===== config.mk =====
export PLATFORM = asap7
export DESIGN_NAME = edge_event_arbiter_flat
export DESIGN_NICKNAME = d
export VERILOG_FILES = /design/src/rtl/edge_event_arbiter_pkg.sv /design/src/rtl/edge_event_arbiter_if.sv /design/src/rtl/edge_event_arbiter_rr_arbiter.sv /design/src/rtl/edge_event_arbiter.sv /design/src/flat_wrapper.sv
export SDC_FILE = /design/constraint.sdc
export NUM_CORES = 1
export LEC_CHECK = 0
export BUFFER_PORTS_ARGS = -buffer_cell BUFx3_ASAP7_75t_R
export CAP_MARGIN = 20
export CORE_ASPECT_RATIO = 1.4
export CORE_MARGIN = 0.5
export CORE_UTILIZATION = 54
export CORNER = BC
export CTS_CLUSTER_SIZE = 10
export DETAILED_ROUTE_END_ITERATION = 8
export PLACE_DENSITY = 0.84
export SLEW_MARGIN = 20
export SYNTH_ARGS = -nofsm -noshare
export SYNTH_HDL_FRONTEND = slang
export SYNTH_SLANG_ARGS = --single-unit

===== constraint.sdc =====
# times in ps, capacitances in fF
create_clock -name clk -period 360 [get_ports clk]
set_input_delay 36 -clock clk [delete_from_list [all_inputs] [get_ports clk]]
set_output_delay 36 -clock clk [all_outputs]
set_load 2 [all_outputs]

===== src/rtl/edge_event_arbiter_pkg.sv =====
// Shared types and index helpers for the edge event arbiter.
// Used by rr_arbiter and edge_event_arbiter.
package edge_arb_pkg;

    typedef enum logic {
        POL_FALL = 1'b0,
        POL_RISE = 1'b1
    } pol_e;

    typedef enum logic {
        ST_IDLE,
        ST_PRESENT
    } state_e;

    // Channel index + 1, wrapping from n-1 back to 0.
    function automatic int wrap_inc(input int idx, input int n);
        return (idx + 1 >= n) ? 0 : idx + 1;
    endfunction

    // (base + off) mod n, for base < n and off < n.
    function automatic int wrap_add(input int base, input int off, input int n);
        int s;
        s = base + off;
        return (s >= n) ? s - n : s;
    endfunction

endpackage


===== src/rtl/edge_event_arbiter_if.sv =====
// Valid/ready event stream carrying channel index and edge polarity.
// The arbiter drives it through the master modport, the consumer uses slave.
interface edge_event_arbiter_if #(
    parameter int N_CH = 8
);
    localparam int CH_W = $clog2(N_CH);

    logic            evt_valid;
    logic            evt_ready;
    logic [CH_W-1:0] evt_chan;
    logic            evt_pol;

    modport master (
        output evt_valid,
        output evt_chan,
        output evt_pol,
        input  evt_ready
    );

    modport slave (
        input  evt_valid,
        input  evt_chan,
        input  evt_pol,
        output evt_ready
    );

endinterface


===== src/rtl/edge_event_arbiter_rr_arbiter.sv =====
// Combinational rotate-priority pick: first requesting index at or after ptr,
// wrapping from N-1 to 0.
module rr_arbiter
    import edge_arb_pkg::*;
#(
    parameter int N = 8
) (
    input  logic [N-1:0]         req,
    input  logic [$clog2(N)-1:0] ptr,
    output logic                 gnt_vld,
    output logic [$clog2(N)-1:0] gnt_idx
);

    localparam int IW = $clog2(N);

    always_comb begin
        logic [IW-1:0] idx;
        gnt_vld = 1'b0;
        gnt_idx = '0;
        idx     = '0;
        for (int i = 0; i < N; i++) begin
            idx = IW'(wrap_add(int'(ptr), i, N));
            if (!gnt_vld && req[idx]) begin
                gnt_vld = 1'b1;
                gnt_idx = idx;
            end
        end
    end

endmodule


===== src/rtl/edge_event_arbiter.sv =====
// Per-channel edge detection, pending-event capture and round-robin delivery
// onto one valid/ready stream. Optional sticky overflow flags: EDGE_ARB_OVF_EN.
module edge_event_arbiter
    import edge_arb_pkg::*;
#(
    parameter int N_CH = 8
) (
    input  logic                clk,
    input  logic                rst,
    input  logic [N_CH-1:0]     sig,
    input  logic [N_CH-1:0]     pos_en,
    input  logic [N_CH-1:0]     neg_en,
    edge_event_arbiter_if.master evt,
    output logic                busy
`ifdef EDGE_ARB_OVF_EN
    ,
    output logic [N_CH-1:0]     ovf,
    input  logic [N_CH-1:0]     ovf_clr
`endif
);

    localparam int CH_W = $clog2(N_CH);

    logic [N_CH-1:0] sig_r;
    logic [N_CH-1:0] pend_pos;
    logic [N_CH-1:0] pend_neg;
    logic [N_CH-1:0] older;
    logic [CH_W-1:0] rr_ptr;
    state_e          state;
    state_e          state_n;
    logic [CH_W-1:0] chan_q;
    logic [CH_W-1:0] chan_n;
    pol_e            pol_q;
    pol_e            pol_n;

    logic [N_CH-1:0] rise;
    logic [N_CH-1:0] fall;
    logic [N_CH-1:0] clr_sel;
    logic [N_CH-1:0] clr_pos;
    logic [N_CH-1:0] clr_neg;
    logic [N_CH-1:0] keep_pos;
    logic [N_CH-1:0] keep_neg;
    logic [N_CH-1:0] pend_pos_n;
    logic [N_CH-1:0] pend_neg_n;
    logic [N_CH-1:0] older_n;
    logic [N_CH-1:0] req;
    logic [N_CH-1:0] pick_pol;
    logic            hs;
    logic [CH_W-1:0] arb_ptr;
    logic            gnt_vld;
    logic [CH_W-1:0] gnt_idx;

    assign rise = sig & ~sig_r & pos_en;
    assign fall = ~sig & sig_r & neg_en;

    assign hs      = (state == ST_PRESENT) && evt.evt_ready;
    assign clr_sel = N_CH'(1) << chan_q;
    assign clr_pos = (hs && pol_q == POL_RISE) ? clr_sel : '0;
    assign clr_neg = (hs && pol_q == POL_FALL) ? clr_sel : '0;

    // Pending state after this cycle's handshake clear; new edges are OR-ed on top,
    // so a same-cycle set beats the clear and an edge onto a kept bit is a drop.
    assign keep_pos   = pend_pos & ~clr_pos;
    assign keep_neg   = pend_neg & ~clr_neg;
    assign pend_pos_n = keep_pos | rise;
    assign pend_neg_n = keep_neg | fall;

    // older=1 means the rising event was pending first; when nothing survives the
    // clear, the newly arriving edge becomes the older one.
    assign older_n = (keep_pos & keep_neg & older)
                   | (keep_pos & ~keep_neg)
                   | (~keep_pos & ~keep_neg & rise);

    // The event being handed over is excluded, so the winner here is what loads next.
    assign req      = keep_pos | keep_neg;
    assign pick_pol = (keep_pos & keep_neg & older) | (keep_pos & ~keep_neg);
    assign arb_ptr  = hs ? CH_W'(wrap_inc(int'(chan_q), N_CH)) : rr_ptr;

    rr_arbiter #(
        .N (N_CH)
    ) u_rr_arbiter (
        .req     (req),
        .ptr     (arb_ptr),
        .gnt_vld (gnt_vld),
        .gnt_idx (gnt_idx)
    );

    always_ff @(posedge clk or posedge rst) begin
        if (rst) begin
            sig_r    <= '0;
            pend_pos <= '0;
            pend_neg <= '0;
            older    <= '0;
            rr_ptr   <= '0;
            state    <= ST_IDLE;
            chan_q   <= '0;
            pol_q    <= POL_FALL;
        end else begin
            sig_r    <= sig;
            pend_pos <= pend_pos_n;
            pend_neg <= pend_neg_n;
            older    <= older_n;
            rr_ptr   <= arb_ptr;
            state    <= state_n;
            chan_q   <= chan_n;
            pol_q    <= pol_n;
        end
    end

    always_comb begin
        state_n = state;
        chan_n  = chan_q;
        pol_n   = pol_q;
        case (state)
            ST_IDLE: begin
                if (gnt_vld) begin
                    state_n = ST_PRESENT;
                    chan_n  = gnt_idx;
                    pol_n   = pol_e'(pick_pol[gnt_idx]);
                end
            end
            ST_PRESENT: begin
                if (hs) begin
                    if (gnt_vld) begin
                        chan_n = gnt_idx;
                        pol_n  = pol_e'(pick_pol[gnt_idx]);
                    end else begin
                        state_n = ST_IDLE;
                    end
                end
            end
            default: state_n = ST_IDLE;
        endcase
    end

    assign evt.evt_valid = (state == ST_PRESENT);
    assign evt.evt_chan  = chan_q;
    assign evt.evt_pol   = pol_q;
    assign busy          = (|pend_pos) | (|pend_neg) | (state == ST_PRESENT);

`ifdef EDGE_ARB_OVF_EN
    logic [N_CH-1:0] drop;
    assign drop = (rise & keep_pos) | (fall & keep_neg);

    always_ff @(posedge clk or posedge rst) begin
        if (rst) begin
            ovf <= '0;
        end else begin
            ovf <= (ovf & ~ovf_clr) | drop;
        end
    end
`endif

endmodule


===== src/flat_wrapper.sv =====
// flat-port wrapper written by rule: the top's interface ports become plain ports
module edge_event_arbiter_flat import edge_arb_pkg::*;
#(
    parameter int N_CH = 8
)
  (clk, rst, sig, pos_en, neg_en, busy, evt_evt_valid, evt_evt_chan, evt_evt_pol, evt_evt_ready);
  edge_event_arbiter_if #(.N_CH(N_CH)) evt_i ();
  input  logic clk;
  input  logic rst;
  input  logic [N_CH-1:0] sig;
  input  logic [N_CH-1:0] pos_en;
  input  logic [N_CH-1:0] neg_en;
  output logic busy;
  output wire logic [$bits(evt_i.evt_valid)-1:0] evt_evt_valid;
  output wire logic [$bits(evt_i.evt_chan)-1:0] evt_evt_chan;
  output wire logic [$bits(evt_i.evt_pol)-1:0] evt_evt_pol;
  input wire logic [$bits(evt_i.evt_ready)-1:0] evt_evt_ready;
  assign evt_evt_valid = evt_i.evt_valid;
  assign evt_evt_chan = evt_i.evt_chan;
  assign evt_evt_pol = evt_i.evt_pol;
  assign evt_i.evt_ready = evt_evt_ready;
  edge_event_arbiter #(.N_CH(N_CH)) u_core (.clk(clk), .rst(rst), .sig(sig), .pos_en(pos_en), .neg_en(neg_en), .evt(evt_i), .busy(busy));
endmodule

==> qor.yml, run 1 <==
status: "finished with violations"
violations: "negative setup slack"
overflow: 0
yosys_warnings: 1
start_util: 0.5612
drt-initial-drc-count: 102
clock_latency_ps: 41
ys_ff_latch: 40
fin_ws_ps: -17.90
grt_pass1_vias: 3792
hold_viol: 0
crit_required_ps: 400
yosysTopAreaCellShare: 0.3346
io_buffers: 32
tightestPinTransition_ps: 93.84
async_flop_share: 1.000
critPathLaunchType: "flip-flop"
grt_pass1_wl_um: 1774
path_clk_slew_ps: 28
skew_ps: 3.709
vias: 4172
power_mw: 1.586
yosysTopAreaCell: "DFFASRHQNx1"
cts.sinks: 40
fmax_ghz: 2.646
critPathArrivalTime_ps: 418
critPathMaxFanout: 9
die-area_um2: 103.5
htreeDepth: 2
drt-vias-per-instance: 7.371
wl_m3_um: 641
gp_congestion: 0.6595
max_slew_margin: 0.7068
end_kind: "flip-flop"
synth_cell_types: 43
drc: 0
ios: 33
clk_path_buf_depth: 2
wl_m2_um: 331
final-setup-viol-count: 1
firstDrtPassIters: 4
drive_gt1_frac: 0.4283
synth_area_per_cell_um2: 0.1329
fin_nets: 515
dp_hpwl_um: 920
grt_usage: 0.1372
wl_m4_um: 111
antenna_cells: 0
grt_max_degree: 41
synthCells: 341
fp.dieW_um: 8.742
ys.flop_type: "DFFASRHQNx1"
path_class: "reg2reg"
cts_tree: "built"
p_leak_nw: 36.20
vdd_drop_max_mv: 5.394
area_growth_syn_to_layout_pct: 32.11
cts_buffers: 5
maxCapViolations: 0
antenna_left: 0
hp-class: "in2reg"
timing.final.crit_share: 1.050
fin_tns_setup_ps: -17.90
preCtsSetupSlack_ps: -13.48
core_um2: 80.74
power_density_nw_per_um2: 26490
fin_crit_ps: 377.9
ctsRootBufferMaster: "BUFx2"
rows: 39
finalMaxSlewViolations: 0
ys_seq_area_frac: 0.3346
syn_area_um2: 45.32
routedWlPerCell_um: 1.991
rsz0062_at_grt: "yes"
wirelength_um: 1127
synth.area.top_cells: "DFFASRHQNx1 33%, AO21x1 7.3%, AOI22x1 4.2%, NAND2x1 3.7%, AND2x2 3.5%"
fin_cells: 566
placed_cells: 547
die_h_um: 11.84
synth_stat cells, types with 2 or more instances:
| cell type | n |
|---|---|
| BUFx3 | 3 |
| AOI22x1 | 13 |
| AND2x2 | 18 |
| OA211x2 | 12 |
| OR5x1 | 4 |
| AOI21x1 | 13 |
| XNOR2x2 | 5 |
| AND3x1 | 18 |
| BUFx2 | 8 |
| AO211x2 | 2 |
| OR2x2 | 9 |
| OA33x2 | 3 |
| AND4x1 | 13 |
| NOR3x1 | 2 |
| AO32x1 | 10 |
| AO33x2 | 2 |
| OR4x1 | 6 |
| NOR2x1 | 11 |
| INVx2 | 2 |
| DFFASRHQNx1 | 40 |
| AO21x1 | 38 |
| AO22x1 | 5 |
| OA21x2 | 14 |
| AO221x1 | 2 |
| AND5x1 | 4 |
| OR3x1 | 8 |
| OAI21x1 | 13 |
| NAND2x1 | 19 |
| BUFx6f | 3 |
| INVx1 | 28 |
repair_timing:
item / in CTS / in global routing
setup endpoints to repair: 1 / 1
setup buffers: 3 / 1
hold buffers: 8 / 0
cloned: 0 / 0
gates resized for setup: 9 / 7
hold endpoints to repair: 8 / 0
pin swaps: 22 / 14
worst max-delay path, cell delays in order, from the launching register on:
cell and delay [ps]:
DFFASRHQNx1 54, XOR2x1 24, OR3x2 30, OA211x2 38, AO32x1 33, NOR2x1 16
AOI221x1 23, AND4x1 22, OR4x1 36, OA211x2 33, AO211x2 17, OA211x2 25
AO221x1 22
per-layer routing:
metal | vias to the layer above | part of all wire | track usage
M1 | 1530 | - | -
M7 | - | 0 | 0
M6 | 0 | 0 | 0
M3 | 357 | 0.57 | 0.3253
M4 | 49 | 0.098 | 0.02623
M5 | 0 | 0.038 | 0.04180
M2 | 2236 | 0.29 | 0.2698
report_power, final:
group | switching (mW) | total, mW | internal, mW
combinational | 0.576 | 1.19 | 0.616
sequential | 0.0587 | 0.316 | 0.257
clock | 0.0560 | 0.0780 | 0.0220
total | 0.691 | 1.59 | 0.895
through the flow:
stage               instance area [µm²]    util  hold WS, ps
floorplan                         47.22       -        26.03
global placement                  57.72  0.7149        37.58
detailed placement                57.72  0.7149        37.76
CTS                               59.43  0.7360        3.511
global route                      59.87  0.7414        1.365
finish                            59.87  0.7414        3.634
state kept, by name, indices dropped and copies added, names as in the netlist:
name	count
u_core.older	8
u_core.evt.evt_pol	1
u_core.sig_r	8
u_core.rr_ptr	3
u_core.evt.evt_chan	3
u_core.pend_neg	8
u_core.pend_pos	8
u_core.evt.evt_valid	1
final cells by class:
cell class              instances  area (µm²)
fillers                       377       20.88
tie cells                      40       1.750
well taps                      78       2.274
flip-flops and latches         40       15.16
clock inverters                 2      0.1458
multi-input cells             254       27.89
repair buffers                116       10.85
clock buffers                   5      0.3645
inverters                      31       1.429
cell usage in the layout, fill, tap and decap left out, types with 3 or more instances in the layout:
cell type and n:
AND3x1 18, BUFx3 94, TIEHIx1 40, BUFx2 13, OA211x2 12, NOR2x1 11
BUFx6f 14, OR2x2 8, XNOR2x2 5, AND5x1 3, OR5x1 4, INVx3 3
AO21x1 37, AOI21x1 13, AOI22x1 13, AND4x1 11, OR3x1 7, OA21x2 14
DFFASRHQNx1 40, NAND2x1 17, OR4x1 6, INVx2 3, AO32x1 10, OAI21x1 13
AO22x2 3, AND2x2 16, AO22x1 3, INVx1 27, OA33x2 3
cells by family (layout without fill, tap and decap cells):
group,count (synthesis),after routing,synth area share
AOI/OAI and AO/OA,133,133,0.3417
and+or+nand+nor,114,114,0.2355
buffers and inverters,46,154,0.06210
DFF,40,40,0.3346
xor gates and xnor gates,7,7,0.02510
other,1,40,0.0009653
final timing paths:
path	slack, ps	startpoint	endpoint	depth (start not counted)
setup reg to reg	-18	u_core.evt.evt_chan[0]	u_core.evt.evt_pol	12
min in group asynchronous	18	rst	u_core.sig_r[6]	3
max in group asynchronous	315	rst	u_core.evt.evt_pol	3
setup / recovery	-18	u_core.evt.evt_chan[0]	u_core.evt.evt_pol	12
hold reg to reg	39	u_core.older[4]	u_core.older[4]	1
hold / removal	4	neg_en[5]	u_core.pend_neg[5]	2
Note: power is estimated with default switching activity, not from simulation.
==> inputs of run 2 (changes only) <==
- CORE_UTILIZATION: 54 -> 62
- PLACE_DENSITY: 0.84 -> 0.9
- clock period: 360 -> 450 ps (I/O delays scaled with it)
==> qor.yml, run 2 (synthesized netlist as in run 1, its figures left out) <==
rsz0062_at_grt: "no"
drt-initial-drc-count: 117  # +15%
path_class: "reg2reg"
critPathLaunchType: "flip-flop"
tightestPinTransition_ps: 74.30  # -19.53 ps
ctsRootBufferMaster: "BUFx2"
core_um2: 71.75  # -11%
grt_pass1_vias: 3447  # -9.1%
postCtsSetupBuffers: 0  # -3
hp-class: "in2async"
overflow: 0  # unchanged
wirelength_um: 1006  # -11%
cts_tree: "built"
fmax_ghz: 2.387  # -9.8%
drive_gt1_frac: 0.3079  # -0.1204
timing.rr.start: "u_core.evt.evt_chan[0]"
final_cell_mix: "40 x DFFASRHQNx1, 40 x TIEHIx1, 38 x AO21x1"
hold_viol: 0  # unchanged
skew_ps: 3.925  # +0.2156 ps
grt_max_degree: 19  # -54%
cpPeakStageDelay_ps: 74  # +20 ps
fp.dieW_um: 8.225  # -5.9%
htreeDepth: 2  # unchanged
grt_pass1_wl_um: 1591  # -10%
critPathArrivalTime_ps: 458  # +39 ps
drt-vias-per-instance: 7.736  # +5.0%
maxCapViolations: 0  # unchanged
gp_congestion: 0.7092  # +7.5%
cts.sinks: 40  # unchanged
fin_crit_ps: 418.9  # +41.02 ps
top_usage_layer: "M3"
fin_area_um2: 52.68  # -12%
r2r_end: "u_core.evt.evt_pol"
final-setup-viol-count: 0  # -1
crit_top_cell: "OA211x2"
cp_top_family: "compound AO/OA/AOI/OAI gates"
antenna_cells: 0  # unchanged
grt_usage: 0.1404  # +0.003143
hold-worst-slack_ps: 11.74  # +8.107 ps
m2_usage: 0.2611  # -0.008655
drc: 0  # unchanged
path_clk_slew_ps: 28  # about the same
clk_path_buf_depth: 2  # unchanged
grtUsagem4: 0.03379  # +0.007558
cts_buffers: 5  # unchanged
place_area_um2: 51.31  # -11%
finalMaxSlewViolations: 0  # unchanged
crit_path_top_delay_cell: "DFFASRHQNx1"
firstDrtPassIters: 7  # +3
fin_tns_setup_ps: 0  # +17.90 ps
timing.final.crit_share: 0.9309  # -0.1188
max_slew_margin: 0.7678  # +0.06104
antenna_left: 0  # unchanged
critPathCapture: "u_core.evt.evt_pol"
crit_required_ps: 489  # +88 ps
power_density_nw_per_um2: 20620  # -22%
crit_buf_inv: 1  # +1
status: "complete, no violations"
vias: 3814  # -8.6%
crit_path_start: "u_core.evt.evt_chan[0]"
critPathMaxFanout: 12  # +3
end_kind: "flip-flop"
routedWlPerCell_um: 2.041  # +2.5%
fin_nets: 445  # -14%
dp_hpwl_um: 825  # -10%
start_util: 0.6316  # +0.07037
vdd_drop_max_mv: 4.106  # -24%
rows: 37  # -5.1%
p_leak_nw: 28.48  # -21%
io_buffers: 32  # unchanged
grt_use_m3: 0.3271  # +0.001846
ios: 33  # unchanged
reg2reg_slack_ps: 31  # +49 ps
crit_cells: 12  # unchanged
die-area_um2: 91.42  # -12%
reg2reg_depth: 12  # unchanged
area_growth_syn_to_layout_pct: 16.25
path_cells: "INVx3 > OR3x1 > OA211x2 > AO22x1 > OR3x1 > AND4x1 > AND4x1 > OA211x2 > OR4x2 > AO211x2 > OA211x2 > AO221x1"
clock_latency_ps: 41  # about the same
die_h_um: 11.12  # -6.1%
## run 2: cell types whose count changed in the layout (fill, tap and decap cells not counted), moves of 2 or more
cell,previous run,this run
BUFx3,94,36
NAND2x1,17,19
AND4x1,11,13
AO22x1,3,5
AO22x2,3,1
NAND2x2,2,0
AND4x2,2,0
AND2x4,2,0
BUFx6f,14,1
AND2x2,16,18
BUFx8,0,2
## run 2: stage by stage
step	instances	util	total power [mW]	setup WS, ps
floorplan	380	-	0.9174	74.52
global placement	475	0.7098	0.9848	45.85
detailed placement	477	0.7151	0.9936	38.80
CTS	485	0.7261	1.073	35.43
global route	493	0.7342	1.115	27.76
finish	493	0.7342	1.086	31.08
## run 2: worst reg2reg max path, stage by stage, from the launching register on
cell         delay, ps
DFFASRHQNx1         74
INVx3               19
OR3x1               35
OA211x2             48
AO22x1              37
OR3x1               27
AND4x1              20
AND4x1              21
OA211x2             30
OR4x2               39
AO211x2             20
OA211x2             25
AO221x1             22
## run 2: how the worst min path moves through the flow
| stage | startpoint | to | slack (ps) |
|---|---|---|---|
| 2_1_floorplan | sig[0] | u_core.sig_r[0] | 35 |
| 3_3_place_gp | u_core.older[4] | u_core.older[4] | 38 |
| 3_5_place_dp | u_core.older[4] | u_core.older[4] | 39 |
| 4_1_cts | sig[5] | u_core.sig_r[5] | 0.4 |
| 5_1_grt | sig[5] | u_core.sig_r[5] | 10 |
| 6_report | rst | u_core.pend_neg[1] | 12 |
## run 2: area by class of cell
cell class	instances	area, µm²
clock buffer	7	0.7144
clock inverter	1	0.07290
fill	360	19.07
inverter	31	1.414
multi-input combinational	254	27.29
sequential	40	15.16
tap	74	2.158
tie	40	1.750
timing repair buffer	46	4.112
## run 2: report_power, final
part	internal [mW]	switching (mW)
Combinational	0.342	0.401
Clock	0.0362	0.0447
Sequential	0.205	0.0567
Total	0.584	0.502
## run 2: per-layer routing
layer	vias up	routed length [µm]	share of wire
M1	1392	-	-
M2	1974	264	0.26
M3	379	559	0.56
M4	67	125	0.12
M5	2	55	0.055
M6	0	1	0.00099
M7	-	0	0
## run 2: timing repair
item / 4_1_cts / 5_1_grt
gates resized for setup: 0 / 0
hold buffers: 0 / 8
endpoints found under the hold margin: 0 / 8
==> inputs of run 3 (changes only) <==
- CORE_ASPECT_RATIO: 1.4 -> default
- CORE_UTILIZATION: 62 -> 45
- PLACE_DENSITY: 0.9 -> 0.71
==> qor.yml, run 3 (synthesized netlist as in run 1, its figures left out) <==
gp_congestion: 0.6443  # -9.2%
ctsRootBufferMaster: "BUFx2"
cts_tree: "built"
vdd_drop_max_mv: 4.860  # +18%
fin_ws_ps: 29.44  # -1.643 ps
fp.dieW_um: 11.03  # +34%
place_area_um2: 51.39  # +0.17%
ios: 33  # unchanged
rsz0062_at_grt: "no"
vias: 3801  # -0.34%
wirelength_um: 1006  # unchanged
fin_crit_ps: 420.6  # +1.643 ps
clock_latency_ps: 41  # about the same
start_util: 0.4541  # -0.1775
fin_tns_setup_ps: 0  # unchanged
grt_max_degree: 19  # unchanged
tightestPinTransition_ps: 95.70  # +21.40 ps
antenna_cells: 0  # unchanged
skew_ps: 3.965  # +0.04035 ps
reg2reg_slack_ps: 29  # -2 ps
status: "complete, no violations"
postCtsHoldBufs: 3  # +3
fillers: 525  # +46%
htreeDepth: 2  # unchanged
routedWlPerCell_um: 2.045  # +0.20%
power_density_nw_per_um2: 20430  # -0.91%
critPathLaunchType: "flip-flop"
fin_nets: 445  # unchanged
reg2reg_depth: 12  # unchanged
fmax_ghz: 2.378  # -0.39%
drt-vias-per-instance: 7.726  # -0.14%
path_clk_slew_ps: 28  # about the same
core_um2: 99.80  # +39%
grt_pass1_vias: 3361  # -2.5%
io_buffers: 32  # unchanged
drt-initial-drc-count: 58  # -50%
firstDrtPassIters: 4  # -3
drc: 0  # unchanged
maxCapViolations: 0  # unchanged
critPathArrivalTime_ps: 461  # +3 ps
finalMaxSlewViolations: 0  # unchanged
r2r_end: "u_core.evt.evt_pol"
final_cell_mix: "40 x DFFASRHQNx1, 40 x TIEHIx1, 38 x AO21x1"
timing.final.crit_share: 0.9346  # +0.003651
cts_resized: 0  # unchanged
grt_pass1_wl_um: 1609  # +1.1%
fin_area_um2: 52.66  # about the same
p_leak_nw: 28.56  # +0.28%
drive_gt1_frac: 0.3062  # -0.001656
final-setup-viol-count: 0  # unchanged
die_h_um: 11.03  # -0.73%
die-area_um2: 121.7  # +33%
grt_usage: 0.1036  # -0.03680
cts.sinks: 40  # unchanged
clk_path_buf_depth: 2  # unchanged
path_class: "reg2reg"
hold_viol: 0  # unchanged
cts_buffers: 5  # unchanged
crit_required_ps: 491  # +2 ps
rows: 37  # unchanged
area_growth_syn_to_layout_pct: 16.22  # about the same
hp-class: "in2async"
finish.utilization: 0.5277  # -0.2065
dp_hpwl_um: 814.8  # -1.2%
overflow: 0  # unchanged
postCtsSetupBuffers: 0  # unchanged
antenna_left: 0  # unchanged
critPathMaxFanout: 12  # unchanged
preCtsSetupSlack_ps: 36.43  # -2.372 ps
end_kind: "flip-flop"
timing.rr.start: "u_core.evt.evt_chan[0]"
max_slew_margin: 0.7009  # -0.06686
[run 3: through the flow]
stage               hold WS [ps]  std cells  total power, mW
CTS                       0.2428        487            1.067
finish                     7.976        492            1.076
global route               5.703        492            1.109
floorplan                  35.03        380           0.9174
detailed placement         38.82        477           0.9905
global placement           38.50        475           0.9864
[run 3: critical path: stages, from the launching register on]
cell and delay, ps:
DFFASRHQNx1 77, INVx3 19, OR3x1 35, OA211x2 48
AO22x1 37, OR3x1 29, AND4x1 16, AND4x1 21
OA211x2 29, OR4x2 39, AO211x2 19, OA211x2 24
AO221x1 22
[run 3: metal layers]
metal | share of wire | up-vias | wire length (µm) | GRT usage
M7 | 0 | - | 0 | 0
M6 | 0 | 0 | 0 | 0
M5 | 0.027 | 0 | 27 | 0.02860
M4 | 0.11 | 33 | 111 | 0.01778
M3 | 0.48 | 329 | 487 | 0.1996
M2 | 0.38 | 2049 | 379 | 0.2613
M1 | - | 1390 | - | -
[run 3: worst max-delay path by stage]
| stage | start | end | depth (start not counted) |
|---|---|---|---|
| 2_1_floorplan | u_core.evt.evt_chan[0] | u_core.evt.evt_pol | 14 |
| 3_3_place_gp | u_core.evt.evt_chan[0] | u_core.evt.evt_pol | 12 |
| 3_5_place_dp | u_core.evt.evt_chan[0] | u_core.evt.evt_pol | 12 |
| 4_1_cts | u_core.evt.evt_chan[0] | u_core.evt.evt_pol | 12 |
| 5_1_grt | u_core.evt.evt_chan[0] | u_core.evt.evt_pol | 12 |
| 6_report | u_core.evt.evt_chan[0] | u_core.evt.evt_pol | 12 |
[run 3: layout make-up]
| cell class | count | area (µm²) | area share |
|---|---|---|---|
| clock buffers | 6 | 0.5978 | 0.01135 |
| clock inverters | 1 | 0.08748 | 0.001661 |
| inverters | 31 | 1.414 | 0.02685 |
| multi-input cells | 254 | 27.29 | 0.5183 |
| flip-flops and latches | 40 | 15.16 | 0.2879 |
| well taps | 74 | 2.158 | 0.04097 |
| tie cells | 40 | 1.750 | 0.03322 |
| repair buffers | 46 | 4.199 | 0.07973 |
[run 3: power breakdown]
part	internal (mW)	switching, mW	leakage (nW)
Clock	0.0316	0.0460	0.511
Sequential	0.206	0.0573	4.92
Combinational	0.341	0.395	23.1
